==> config.mk <==
export PLATFORM = ihp-sg13g2
export DESIGN_NAME = aud_session_ctrl
export DESIGN_NICKNAME = d
export VERILOG_FILES = /design/src/rtl/aud_ctrl_pkg.sv /design/src/rtl/aud_cmd_arb.sv /design/src/rtl/aud_session_ctrl.sv
export SDC_FILE = /design/constraint.sdc
export NUM_CORES = 1
export LEC_CHECK = 0
export ABC_AREA = 1
export BUFFER_PORTS_ARGS = -buffer_cell sg13g2_buf_1
export CAP_MARGIN = 25
export CORE_MARGIN = 30
export CORE_UTILIZATION = 40
export DETAILED_ROUTE_END_ITERATION = 8
export PLACE_DENSITY_LB_ADDON = 0.08
export SLEW_MARGIN = 25
export SYNTH_ARGS = -nofsm -noshare
export SYNTH_HDL_FRONTEND = slang
export SYNTH_HIERARCHICAL = 1
export SYNTH_SLANG_ARGS = --single-unit
==> constraint.sdc <==
create_clock -name i_clk -period 0.9 [get_ports i_clk]
set_input_delay 0 -clock i_clk [delete_from_list [all_inputs] [get_ports i_clk]]
set_output_delay 0 -clock i_clk [all_outputs]
set_load 0.02 [all_outputs]
==> src/rtl/aud_ctrl_pkg.sv <==
// Shared types for the audio session controller: FSM state encoding, command enum and
// the default SRAM address width.
package aud_ctrl_pkg;

    localparam int unsigned ADDR_W_DEFAULT = 20;

    typedef enum logic [2:0] {
        IDLE       = 3'd0,
        REC        = 3'd1,
        REC_PAUSE  = 3'd2,
        PLAY       = 3'd3,
        PLAY_PAUSE = 3'd4
    } state_e;

    typedef enum logic [1:0] {
        CMD_NONE,
        CMD_START,
        CMD_PAUSE,
        CMD_STOP
    } cmd_e;

endpackage

==> src/rtl/aud_cmd_arb.sv <==
// Priority encoder from key pulses (plus internal autostop) to a single command.
// Order: stop key > pause key > start key > autostop.
module aud_cmd_arb
    import aud_ctrl_pkg::*;
(
    input  logic i_key_start,
    input  logic i_key_pause,
    input  logic i_key_stop,
    input  logic i_autostop,
    output cmd_e o_cmd
);

    always_comb begin
        o_cmd = CMD_NONE;
        if (i_key_stop) begin
            o_cmd = CMD_STOP;
        end else if (i_key_pause) begin
            o_cmd = CMD_PAUSE;
        end else if (i_key_start) begin
            o_cmd = CMD_START;
        end else if (i_autostop) begin
            o_cmd = CMD_STOP;
        end
    end

endmodule

==> src/rtl/aud_session_ctrl.sv <==
// Record/playback session FSM with registered command pulses and SRAM arbitration.
// Define AUD_CTRL_AUTOSTOP_EN to stop recording automatically at MAX_ADDR.
module aud_session_ctrl
    import aud_ctrl_pkg::*;
#(
    parameter int unsigned       ADDR_W   = ADDR_W_DEFAULT,
    parameter logic [ADDR_W-1:0] MAX_ADDR = {ADDR_W{1'b1}}
) (
    input  logic              i_clk,
    input  logic              i_rst_n,
    input  logic              i_key_start,
    input  logic              i_key_pause,
    input  logic              i_key_stop,
    input  logic              i_mode,
    input  logic [ADDR_W-1:0] i_rec_address,
    input  logic              i_dsp_done,
    output logic              o_rec_start,
    output logic              o_rec_pause,
    output logic              o_rec_stop,
    output logic              o_dsp_start,
    output logic              o_dsp_pause,
    output logic              o_dsp_stop,
    output logic [ADDR_W-1:0] o_end_addr,
    output logic              o_has_rec,
    output logic              o_sram_sel,
    output logic [2:0]        o_state
);

`ifdef AUD_CTRL_AUTOSTOP_EN
    localparam bit AutostopEn = 1'b1;
`else
    localparam bit AutostopEn = 1'b0;
`endif

    state_e            state_q, state_d;
    cmd_e              cmd;
    logic              autostop;
    logic              rec_start_d, rec_pause_d, rec_stop_d;
    logic              dsp_start_d, dsp_pause_d, dsp_stop_d;
    logic [ADDR_W-1:0] end_addr_d;
    logic              has_rec_d, sram_sel_d;

    assign autostop = AutostopEn && (state_q == REC) && (i_rec_address == MAX_ADDR);

    aud_cmd_arb u_arb (
        .i_key_start (i_key_start),
        .i_key_pause (i_key_pause),
        .i_key_stop  (i_key_stop),
        .i_autostop  (autostop),
        .o_cmd       (cmd)
    );

    always_comb begin
        state_d     = state_q;
        rec_start_d = 1'b0;
        rec_pause_d = 1'b0;
        rec_stop_d  = 1'b0;
        dsp_start_d = 1'b0;
        dsp_pause_d = 1'b0;
        dsp_stop_d  = 1'b0;
        end_addr_d  = o_end_addr;
        has_rec_d   = o_has_rec;
        sram_sel_d  = o_sram_sel;
        unique case (state_q)
            IDLE: begin
                if (cmd == CMD_START && !i_mode) begin
                    state_d     = REC;
                    rec_start_d = 1'b1;
                    sram_sel_d  = 1'b0;
                    has_rec_d   = 1'b0;
                end else if (cmd == CMD_START && o_has_rec) begin
                    state_d     = PLAY;
                    dsp_start_d = 1'b1;
                    sram_sel_d  = 1'b1;
                end
            end
            REC, REC_PAUSE: begin
                if (cmd == CMD_STOP) begin
                    state_d    = IDLE;
                    rec_stop_d = 1'b1;
                    end_addr_d = i_rec_address;
                    has_rec_d  = 1'b1;
                end else if (cmd == CMD_PAUSE && state_q == REC) begin
                    state_d     = REC_PAUSE;
                    rec_pause_d = 1'b1;
                end else if (cmd == CMD_START && state_q == REC_PAUSE) begin
                    state_d     = REC;
                    rec_start_d = 1'b1;
                end
            end
            PLAY, PLAY_PAUSE: begin
                if (cmd == CMD_STOP) begin
                    state_d    = IDLE;
                    dsp_stop_d = 1'b1;
                end else if (cmd == CMD_PAUSE && state_q == PLAY) begin
                    state_d     = PLAY_PAUSE;
                    dsp_pause_d = 1'b1;
                end else if (cmd == CMD_START && state_q == PLAY_PAUSE) begin
                    state_d     = PLAY;
                    dsp_start_d = 1'b1;
                end else if (i_dsp_done && state_q == PLAY) begin
                    state_d = IDLE;
                end
            end
            default: state_d = IDLE;
        endcase
    end

    always_ff @(posedge i_clk) begin
        if (!i_rst_n) begin
            state_q     <= IDLE;
            o_rec_start <= 1'b0;
            o_rec_pause <= 1'b0;
            o_rec_stop  <= 1'b0;
            o_dsp_start <= 1'b0;
            o_dsp_pause <= 1'b0;
            o_dsp_stop  <= 1'b0;
            o_end_addr  <= '0;
            o_has_rec   <= 1'b0;
            o_sram_sel  <= 1'b0;
        end else begin
            state_q     <= state_d;
            o_rec_start <= rec_start_d;
            o_rec_pause <= rec_pause_d;
            o_rec_stop  <= rec_stop_d;
            o_dsp_start <= dsp_start_d;
            o_dsp_pause <= dsp_pause_d;
            o_dsp_stop  <= dsp_stop_d;
            o_end_addr  <= end_addr_d;
            o_has_rec   <= has_rec_d;
            o_sram_sel  <= sram_sel_d;
        end
    end

    assign o_state = state_q;

endmodule

==> summary.txt, run 1 <==
Clock tree
  – Clock Path Buffers: 2
  – Root cell of the clock tree: buf_4
  – Clk Latency, worst-skew pair: 0.22 ns
  – H-tree level count: 3
  – CTS buffer count: 9
  – Sink Count: 31
  – CTS tree: built
  – Clock slew at reported path FFs: 0.04 ns

Critical path
  – R2R cell count: 9
  – R2R setup slack: -0.10 ns
  – Critical Path Start Type: flop
  – Arr. time, crit path: 1.10 ns
  – Worst EP required: 1.00 ns
  – Worst setup endpoint: o_state[2]$_SDFFE_PN0P_
  – CP most frequent cell: nand3_1
  – Crit. Startpoint: o_state[2]$_SDFFE_PN0P_
  – CP peak stage delay: 0.21 ns
  – CP Class: reg2reg
  – Crit path cell chain: inv_4 > nand3_1 > nand2_2 > nand3_1 > nor2b_1 > nor2b_2 > nand2_2 > nand3_1 > nand2_1
  – Setup crit end kind: flop
  – Worst reg2reg path endpoint: o_state[2]$_SDFFE_PN0P_
  – CP max FO: 5
  – R2R Path Start: o_state[2]$_SDFFE_PN0P_
  – Critical-path top delay cell: dfrbpq_2

Yosys
  – Register area share after synthesis: 55.6%
  – Area leader, netlist: dfrbpq_1
  – Synth Register Bits: 31
  – Avg Cell Area, Syn: 15.5 um^2
  – Top cell type's share of synthesized area: 55.6%
  – Top cells by count, synth: dfrbpq_1, inv_1, a21oi_1, o21ai_1, nand2_1
  – Main synth FF type: dfrbpq_1
  – Synthesis Warnings: 4
  – Synth cell types: 24
  – Synth top area cells: dfrbpq_1, a21oi_1, o21ai_1, inv_1, nand2_1
  – Synth Cell Area: 2730 um^2
  – Synthesized instance count: 176
  – Count leader, synth: dfrbpq_1

Die
  – Tap Cells: 0
  – Row Count: 21
  – Io pins: 58
  – Core Area: 6520 um^2
  – Chip width: 143 um
  – Initial core utilization: 41.9%
  – Die ar.: 20300 um^2
  – Die Y: 143 um

Drt
  – Antenna Nets Post-Route: 0
  – WL final: 6680 um
  – Routed WL per cell: 20.1 um
  – Vias per Instance: 4.46
  – DRC viols: 0
  – Vias: 1481
  – Pre-antenna DRT Iters: 4
  – DRT iter0 DRCs: 70

Cells and area
  – Fin nets: 354
  – Fill count: 336
  – Area grow syn2layout: 63.1%
  – Post-Route Utilization: 68.3%
  – Fraction of layout cells with a size suffix above 1: 17.8%
  – N_diodes: 0

Power
  – VDD IR max: 9.47 mV
  – Clk pwr share: 14.7%
  – Register share of total power: 47.6%
  – P_int: 3870 uW
  – Total power: 5290 uW
  – Sw frac: 26.8%
  – Switching power total: 1420 uW
  – Combinational share of power: 37.7%
  – Pleak: 0.158 uW
  – Power Density: 1190 nW/um^2

Timing
  – Final Skew: 0.00555 ns
  – Measured slew at the worst slew-check pin: 0.184 ns
  – Max-fanout violation count: 0
  – Slew HR: 92.7%
  – Final setup viols: 25
  – Setup TNS Final: -1.45 ns
  – Max-slew violation count: 0
  – Hold slack: 0.0254 ns
  – Final Hold Vio Count: 0
  – Final min period: 1.00 ns
  – Maximum clock frequency: 997 MHz
  – RSZ-0062 raised after global routing: yes
  – Period utilization: 111%
  – Fin worst setup slack: -0.103 ns

Hold path
  – Hold Path Class: in2reg

Place
  – Port Buffers: 57
  – Post-detail-place hpwl: 5080 um
  – Placer Congestion: 0.519

Job
  – Max-Cap Viols: 0

Global routing
  – Global route overflow: 0
  – GRT Overall Usage: 4.71%
  – Initial antenna violation count: 0
  – Global-route wire length before repair: 10300 um
  – Largest net degree at the start of global routing: 9
  – Vias in the first global route: 1595

Run status
  – Status: finished, violations left
  – Failing checks: setup timing
-- cell usage in the layout, fill, tap and decap left out, types with 7 or more instances in the layout --
| cell | n |
|---|---|
| nand3_1 | 7 |
| buf_4 | 9 |
| nand2_2 | 11 |
| dlygate4sd3_1 | 20 |
| inv_1 | 29 |
| nand2_1 | 10 |
| nor2_2 | 9 |
| dfrbpq_1 | 28 |
| tiehi | 31 |
| o21ai_1 | 22 |
| buf_1 | 90 |
| buf_8 | 9 |
| a21oi_1 | 22 |
-- power by group through the flow --
stage	Clock, uW	Combinational, uW	Sequential [uW]
after CTS	796	1750	2520
after global routing	864	2170	2540
after floorplan	0	628	2740
after detailed placement	0	1370	2540
final	774	1990	2520
after global placement	0	1370	2530
-- sequential cells by signal, indices dropped and copies added, names as in the netlist --
signal / flops
o_dsp_start: 1
o_dsp_stop: 1
o_end_addr: 20
o_rec_start: 1
o_state: 3
o_rec_stop: 1
o_sram_sel: 1
o_dsp_pause: 1
o_has_rec: 1
o_rec_pause: 1
-- what timing repair did --
action,4_1_cts,5_1_grt
hold buffers,20,0
pin swaps,9,11
gates resized for setup,15,19
setup endpoints to repair,25,28
hold endpoints to repair,21,0
setup buffers,8,2
-- worst max-delay path: cells and delay by family (launching register included) --
kind	cells	cell delay, ns
AND/OR/NAND/NOR	8	0.63
buffers and inverters	1	0.03
flip-flops	1	0.21
-- cell type report --
class / count / area (um^2) / share of cell area, %
tie cells: 32 / 232 / 5.22
flip-flops and latches: 31 / 1520 / 34.2
clock buffers: 15 / 174 / 3.91
repair buffers: 117 / 1330 / 29.9
clock inverters: 1 / 5.44 / 0.122
inverters: 35 / 218 / 4.89
multi-input cells: 101 / 969 / 21.8
-- how the worst min path moves through the flow --
stage | start | to | slack [ns] | cells past startpoint
floorplan | i_mode | o_dsp_start$_SDFF_PN0_ | 0.12 | 2
CTS | i_rec_address[10] | o_end_addr[10]$_SDFFE_PN0P_ | 0.02 | 3
detailed placement | i_rec_address[4] | o_end_addr[4]$_SDFFE_PN0P_ | 0.20 | 3
global route | i_rec_address[10] | o_end_addr[10]$_SDFFE_PN0P_ | 0.02 | 3
finish | i_rec_address[10] | o_end_addr[10]$_SDFFE_PN0P_ | 0.03 | 3
global placement | i_rec_address[4] | o_end_addr[4]$_SDFFE_PN0P_ | 0.20 | 3
-- stage by stage --
stage / worst slack [ns] / instances / area [um^2]
global route: -0.176 / 332 / 4450
CTS: -0.0975 / 333 / 4310
global placement: -0.106 / 289 / 3580
detailed placement: -0.114 / 289 / 3580
finish: -0.103 / 332 / 4450
floorplan: -0.0151 / 206 / 2950
-- kinds of logic (layout without fill, tap and decap cells) --
| logic type | after synthesis | in the layout | synth area share [%] |
|---|---|---|---|
| AND/OR/NAND/NOR | 54 | 54 | 18.5 |
| flip-flops | 31 | 31 | 55.6 |
| other | 2 | 32 | 0.532 |
| AO/OA/AOI/OAI | 47 | 47 | 15.6 |
| buffers and inverters | 42 | 168 | 9.77 |
-- metal layers --
layer / track usage, % / vias up / routed length, um
Metal4: 0 / 0 / 34
Metal2: 12.0 / 610 / 3770
Metal1: - / 863 / -
Metal5: 0 / - / 0
Metal3: 7.31 / 8 / 2870
No activity file was read; power rests on OpenSTA's default activity.
==> run 2: changes to the inputs <==
--- a/config.mk
+++ b/config.mk
@@ -5,7 +5,8 @@
 export SDC_FILE = /design/constraint.sdc
 export NUM_CORES = 1
 export LEC_CHECK = 0
-export ABC_AREA = 1
+export ABC_AREA = 0
+export ABC_CLOCK_PERIOD_IN_PS = 900
 export BUFFER_PORTS_ARGS = -buffer_cell sg13g2_buf_1
 export CAP_MARGIN = 25
 export CORE_MARGIN = 30
==> summary.txt, run 2 <==
Run status
  – Status: finished, violations left
  – Failing checks: setup timing

Global routing
  – Global-route wire length before repair: 9190 um
  – GRT Overall Usage: 4.29%
  – Largest net degree at the start of global routing: 9
  – Global route overflow: 0
  – Initial antenna violation count: 0
  – Vias in the first global route: 1354

Die
  – Row Count: 21
  – Initial core utilization: 42.2%
  – Core Area: 6550 um^2
  – Chip width: 143 um
  – Io pins: 58
  – Die ar.: 20500 um^2
  – Die Y: 143 um
  – Tap Cells: 0

Yosys
  – Top cell type's share of synthesized area: 54.9%
  – Avg Cell Area, Syn: 19.1 um^2
  – Synthesized instance count: 145
  – Count leader, synth: dfrbpq_1
  – Top cells by count, synth: dfrbpq_1, and2_1, mux2_1, nor2_1, o21ai_1
  – Area leader, netlist: dfrbpq_1
  – Register area share after synthesis: 54.9%
  – Main synth FF type: dfrbpq_1
  – Synth cell types: 27
  – Synthesis Warnings: 4
  – Synth Register Bits: 31
  – Synth top area cells: dfrbpq_1, mux2_1, and2_1, nor2_1, o21ai_1
  – Synth Cell Area: 2770 um^2

Critical path
  – R2R setup slack: -0.09 ns
  – CP peak stage delay: 0.19 ns
  – Arr. time, crit path: 1.10 ns
  – Critical Path Start Type: flop
  – CP most frequent cell: buf_8
  – CP Class: reg2reg
  – CP max FO: 7
  – Crit path cell chain: xnor2_1 > nor4_2 > buf_8 > buf_8 > mux2_1 > and2_1
  – Crit path max-delay family: simple AND/OR/NAND/NOR gates
  – Setup crit end kind: flop
  – Worst reg2reg path endpoint: o_end_addr[10]$_SDFFE_PN0P_
  – Critical-path top delay cell: dfrbpq_1
  – R2R cell count: 6
  – Worst EP required: 1.00 ns
  – WP buf/inv: 2
  – R2R Path Start: o_state[1]$_SDFFE_PN0P_
  – Worst path depth: 6

Place
  – Port Buffers: 57
  – Post-detail-place hpwl: 5270 um
  – Placer Congestion: 0.501
  – Dpl ws: -0.147 ns

Power
  – Register share of total power: 59.6%
  – P_int: 2750 uW
  – Combinational share of power: 17.5%
  – Pleak: 0.184 uW
  – Power Density: 872 nW/um^2
  – Sw frac: 19.0%
  – VDD IR max: 8.98 mV
  – Switching power total: 643 uW
  – Clk pwr share: 22.9%

Hold path
  – Hold path endpoint: o_state[2]$_SDFFE_PN0P_
  – Hold Path Class: in2reg
  – Worst hold path depth: 3
  – Worst hold start: i_rst_n

Cells and area
  – Area grow syn2layout: 40.7%
  – Max FFs per register: 20
  – N_diodes: 0
  – Commonest non-fill, non-tap cell in the layout: buf_1
  – Fin nets: 297
  – Top reg by flops: o_end_addr
  – Post-Route Utilization: 59.4%
  – Fraction of layout cells with a size suffix above 1: 11.6%
  – Most frequent cells in the layout: buf_1, tiehi, dfrbpq_1

Clock tree
  – Clk Latency, worst-skew pair: 0.22 ns
  – Hold Buf Count CTS: 0
  – Root cell of the clock tree: buf_4
  – CTS tree: built
  – CTS buffer count: 9
  – Sink Count: 31
  – Clock slew at reported path FFs: 0.04 ns
  – Clock Path Buffers: 2
  – H-tree level count: 3

Timing
  – Slew HR: 93.4%
  – Measured slew at the worst slew-check pin: 0.166 ns
  – Fin worst setup slack: -0.0943 ns
  – Maximum clock frequency: 1010 MHz
  – Max-slew violation count: 0
  – Final setup viols: 24
  – RSZ-0062 raised after global routing: yes
  – Final Skew: 0.00434 ns
  – Period utilization: 110%
  – Max-fanout violation count: 0
  – Final min period: 0.994 ns
  – Final Hold Vio Count: 0

Drt
  – Pre-antenna DRT Iters: 4
  – Antenna Nets Post-Route: 0
  – Vias: 1300
  – Vias per Instance: 4.73
  – WL final: 6240 um
  – Routed WL per cell: 22.7 um
  – DRC viols: 0
  – DRT iter0 DRCs: 65

Job
  – Max-Cap Viols: 0
==> run 2: cell count changes after synthesis, moves of 3 or more <==
| cell | previous run | this run |
|---|---|---|
| inv_1 | 29 | 6 |
| and2_1 | 1 | 22 |
| a21oi_1 | 25 | 5 |
| mux2_1 | 0 | 19 |
| o21ai_1 | 22 | 8 |
| nand2_1 | 14 | 7 |
| nand2_2 | 7 | 0 |
| nor2_2 | 7 | 1 |
| nor2_1 | 6 | 10 |
| buf_8 | 0 | 3 |
| inv_4 | 3 | 0 |
| nor2b_2 | 3 | 0 |
==> run 2: layout make-up <==
cell class | count | area, um^2
tie cells | 33 | 240
clock inverters | 1 | 5.44
multi-input cells | 96 | 1090
clock buffers | 15 | 174
flip-flops and latches | 31 | 1520
fillers | 374 | 2660
repair buffers | 91 | 813
inverters | 8 | 47.2
==> run 2: stage by stage <==
| stage | hold slack [ns] | TNS (ns) | instance area, um^2 | power (uW) | cells |
|---|---|---|---|---|---|
| 2_1_floorplan | 0.134 | -5.21 | 3000 | 2420 | 176 |
| 5_1_grt | 0.00662 | -3.09 | 3890 | 3530 | 275 |
| 4_1_cts | 0.00771 | -1.94 | 3840 | 3420 | 275 |
| 3_5_place_dp | 0.246 | -2.89 | 3600 | 2610 | 254 |
| 3_3_place_gp | 0.232 | -1.94 | 3600 | 2600 | 254 |
| 6_report | 0.0206 | -1.90 | 3890 | 3390 | 275 |
==> run 2: power by group through the flow <==
stage / sequential, uW / combinational [uW] / clock, uW
4_1_cts: 2020 / 599 / 801
6_report: 2020 / 594 / 775
3_3_place_gp: 2040 / 560 / 0
5_1_grt: 2030 / 647 / 855
2_1_floorplan: 2090 / 325 / 0
3_5_place_dp: 2040 / 571 / 0
==> run 2: routing by layer <==
layer   wire [um]  global-route usage (%)  share of wire, %
Metal2       3690                    12.3                59
Metal3       2380                    5.64                38
Metal4        170                       0               2.7
Metal5          1                       0             0.016
==> run 2: repair_timing <==
action	4_1_cts	5_1_grt
pin swaps	2	3
endpoints found under the setup margin	25	28
setup buffers	5	0
resized for setup	3	7
==> run 2: worst reg2reg max path, delay by kind of cell, from the launching register on <==
| kind | cells | stage delay (ns) |
|---|---|---|
| flip-flops | 1 | 0.19 |
| XOR/XNOR | 1 | 0.11 |
| AND/OR/NAND/NOR | 2 | 0.23 |
| multiplexers | 1 | 0.15 |
| buffers and inverters | 2 | 0.22 |
==> run 2: cells by family after synthesis <==
kind of cell	synth area share, %
other	0.525
and+or+nand+nor	19.0
buffers and inverters	5.58
xor gates and xnor gates	0.525
DFF	54.9
AOI/OAI and AO/OA	5.57
muxes	13.9
==> run 2: worst max path at each step <==
stage	start	endpoint	slack [ns]
detailed placement	o_state[0]$_SDFFE_PN0P_	o_end_addr[3]$_SDFFE_PN0P_	-0.15
finish	o_state[1]$_SDFFE_PN0P_	o_end_addr[10]$_SDFFE_PN0P_	-0.09
floorplan	o_state[0]$_SDFFE_PN0P_	o_end_addr[0]$_SDFFE_PN0P_	-0.25
global placement	o_state[0]$_SDFFE_PN0P_	o_end_addr[0]$_SDFFE_PN0P_	-0.11
global route	o_state[1]$_SDFFE_PN0P_	o_end_addr[10]$_SDFFE_PN0P_	-0.15
CTS	o_state[1]$_SDFFE_PN0P_	o_end_addr[3]$_SDFFE_PN0P_	-0.10
==> run 3: changes to the inputs <==
--- a/config.mk
+++ b/config.mk
@@ -12,8 +12,9 @@
 export CORE_MARGIN = 30
 export CORE_UTILIZATION = 40
 export DETAILED_ROUTE_END_ITERATION = 8
+export HOLD_SLACK_MARGIN = 0.08
 export PLACE_DENSITY_LB_ADDON = 0.08
-export SLEW_MARGIN = 25
+export SLEW_MARGIN = 5
 export SYNTH_ARGS = -nofsm -noshare
 export SYNTH_HDL_FRONTEND = slang
 export SYNTH_HIERARCHICAL = 1
==> summary.txt, run 3 (same netlist as run 2, synthesis figures left out) <==
Timing
  – Slew HR: 93.4%
  – Hold slack: 0.186 ns
  – Max-slew violation count: 0
  – Final min period: 1.01 ns
  – Fin worst setup slack: -0.106 ns
  – Maximum clock frequency: 994 MHz
  – Period utilization: 112%
  – RSZ-0062 raised after global routing: yes
  – Final setup viols: 24
  – Final Skew: 0.00474 ns
  – Measured slew at the worst slew-check pin: 0.166 ns
  – Max-fanout violation count: 0
  – Final Hold Vio Count: 0

Power
  – VDD IR max: 4.88 mV
  – Pleak: 0.168 uW
  – Power Density: 810 nW/um^2

Place
  – Post-detail-place hpwl: 5270 um
  – Placed Area: 3600 um^2
  – Port Buffers: 57
  – Placer Congestion: 0.501
  – DP Cell Count: 254

Global routing
  – Largest net degree at the start of global routing: 9
  – Global route overflow: 0
  – Initial antenna violation count: 0
  – Global-route wire length before repair: 10100 um
  – Vias in the first global route: 1451
  – GRT Overall Usage: 4.67%

Die
  – Core Area: 6550 um^2
  – Chip width: 143 um
  – Die ar.: 20500 um^2
  – Initial core utilization: 42.2%
  – Io pins: 58
  – Tap Cells: 0
  – Row Count: 21
  – Die Y: 143 um

Drt
  – Antenna Nets Post-Route: 0
  – Routed WL per cell: 22.9 um
  – DRC viols: 0
  – Vias: 1442
  – DR WL Metal4: 192 um
  – Wire length on Metal2: 4160 um
  – DRT iter0 DRCs: 81
  – Pre-antenna DRT Iters: 4
  – Metal3 wire len: 2480 um
  – WL final: 6830 um
  – Vias per Instance: 4.84

Critical path
  – CP Class: reg2reg
  – Crit. Startpoint: o_state[1]$_SDFFE_PN0P_
  – Worst EP required: 1.01 ns
  – Critical Path Start Type: flop
  – Worst setup endpoint: o_end_addr[16]$_SDFFE_PN0P_
  – R2R Path Start: o_state[1]$_SDFFE_PN0P_
  – R2R setup slack: -0.11 ns
  – Setup crit end kind: flop
  – Worst reg2reg path endpoint: o_end_addr[16]$_SDFFE_PN0P_
  – CP max FO: 7
  – Arr. time, crit path: 1.11 ns
  – R2R cell count: 6

Cells and area
  – Post-Route Utilization: 65.4%
  – Most frequent cells in the layout: buf_1, tiehi, dfrbpq_1
  – Layout Cells excl Fill: 298
  – Area of the multi-input gates: 1090 um^2
  – Final non-filler cell area: 4290 um^2
  – Reg area: 1520 um^2
  – Fill count: 345
  – Fin nets: 320
  – Top reg by flops: o_end_addr
  – Commonest non-fill, non-tap cell in the layout: buf_1
  – N_diodes: 0
  – Area grow syn2layout: 55.1%
  – Max FFs per register: 20
  – Fraction of layout cells with a size suffix above 1: 10.7%

Run status
  – Status: finished, violations left
  – Failing checks: setup timing

Clock tree
  – CTS tree: built
  – CTS buffer count: 9
  – Clock slew at reported path FFs: 0.04 ns
  – H-tree level count: 3
  – Sink Count: 31
  – Clock Path Buffers: 2
  – Root cell of the clock tree: buf_4
  – Clk Latency, worst-skew pair: 0.22 ns

Hold path
  – Hold Path Class: in2reg
  – Worst hold start: i_key_stop

Job
  – Max-Cap Viols: 0
run 3: timing repair:
action                                 4_1_cts  5_1_grt
hold buffers                                23        0
endpoints found under the hold margin       25        0
setup buffers                                5        0
resized for setup                            3        8
setup endpoints to repair                   25       28
pin swaps                                    2        3
run 3: critical path: stages, from the launching register on:
cell      delay (ns)
dfrbpq_1        0.19
xnor2_1         0.11
nor4_2          0.15
buf_8           0.14
buf_16          0.08
mux2_1          0.16
and2_1          0.08
run 3: stage by stage:
stage / setup WS [ns] / total power [uW] / TNS (ns)
2_1_floorplan: -0.254 / 2420 / -5.21
3_3_place_gp: -0.107 / 2600 / -1.94
3_5_place_dp: -0.147 / 2610 / -2.89
4_1_cts: -0.100 / 3480 / -1.94
5_1_grt: -0.151 / 3610 / -3.16
6_report: -0.106 / 3470 / -2.00
run 3: final cells by class:
type / count / share of cell area (%)
clock buffer: 15 / 4.06
clock inverter: 1 / 0.127
inverter: 8 / 1.10
multi-input combinational: 96 / 25.4
sequential: 31 / 35.5
tie: 33 / 5.59
timing repair buffer: 114 / 28.2
run 3: how the worst min path moves through the flow:
stage / end / slack, ns / cells after the start
2_1_floorplan: o_dsp_start$_SDFF_PN0_ / 0.13 / 2
3_3_place_gp: o_state[2]$_SDFFE_PN0P_ / 0.23 / 3
3_5_place_dp: o_state[2]$_SDFFE_PN0P_ / 0.25 / 3
4_1_cts: o_state[2]$_SDFFE_PN0P_ / 0.18 / 7
5_1_grt: o_state[2]$_SDFFE_PN0P_ / 0.21 / 7
6_report: o_state[2]$_SDFFE_PN0P_ / 0.19 / 7
run 3: report_power, final:
| group | internal (uW) | total [uW] | switching (uW) |
|---|---|---|---|
| clock network | 443 | 779 | 336 |
| logic | 377 | 672 | 295 |
| registers | 1990 | 2020 | 31.5 |
run 3: metal layers:
layer	part of all wire, %	global-route usage, %
Metal2	61	13.8
Metal3	36	5.81
Metal4	2.8	0
Metal5	0.015	0
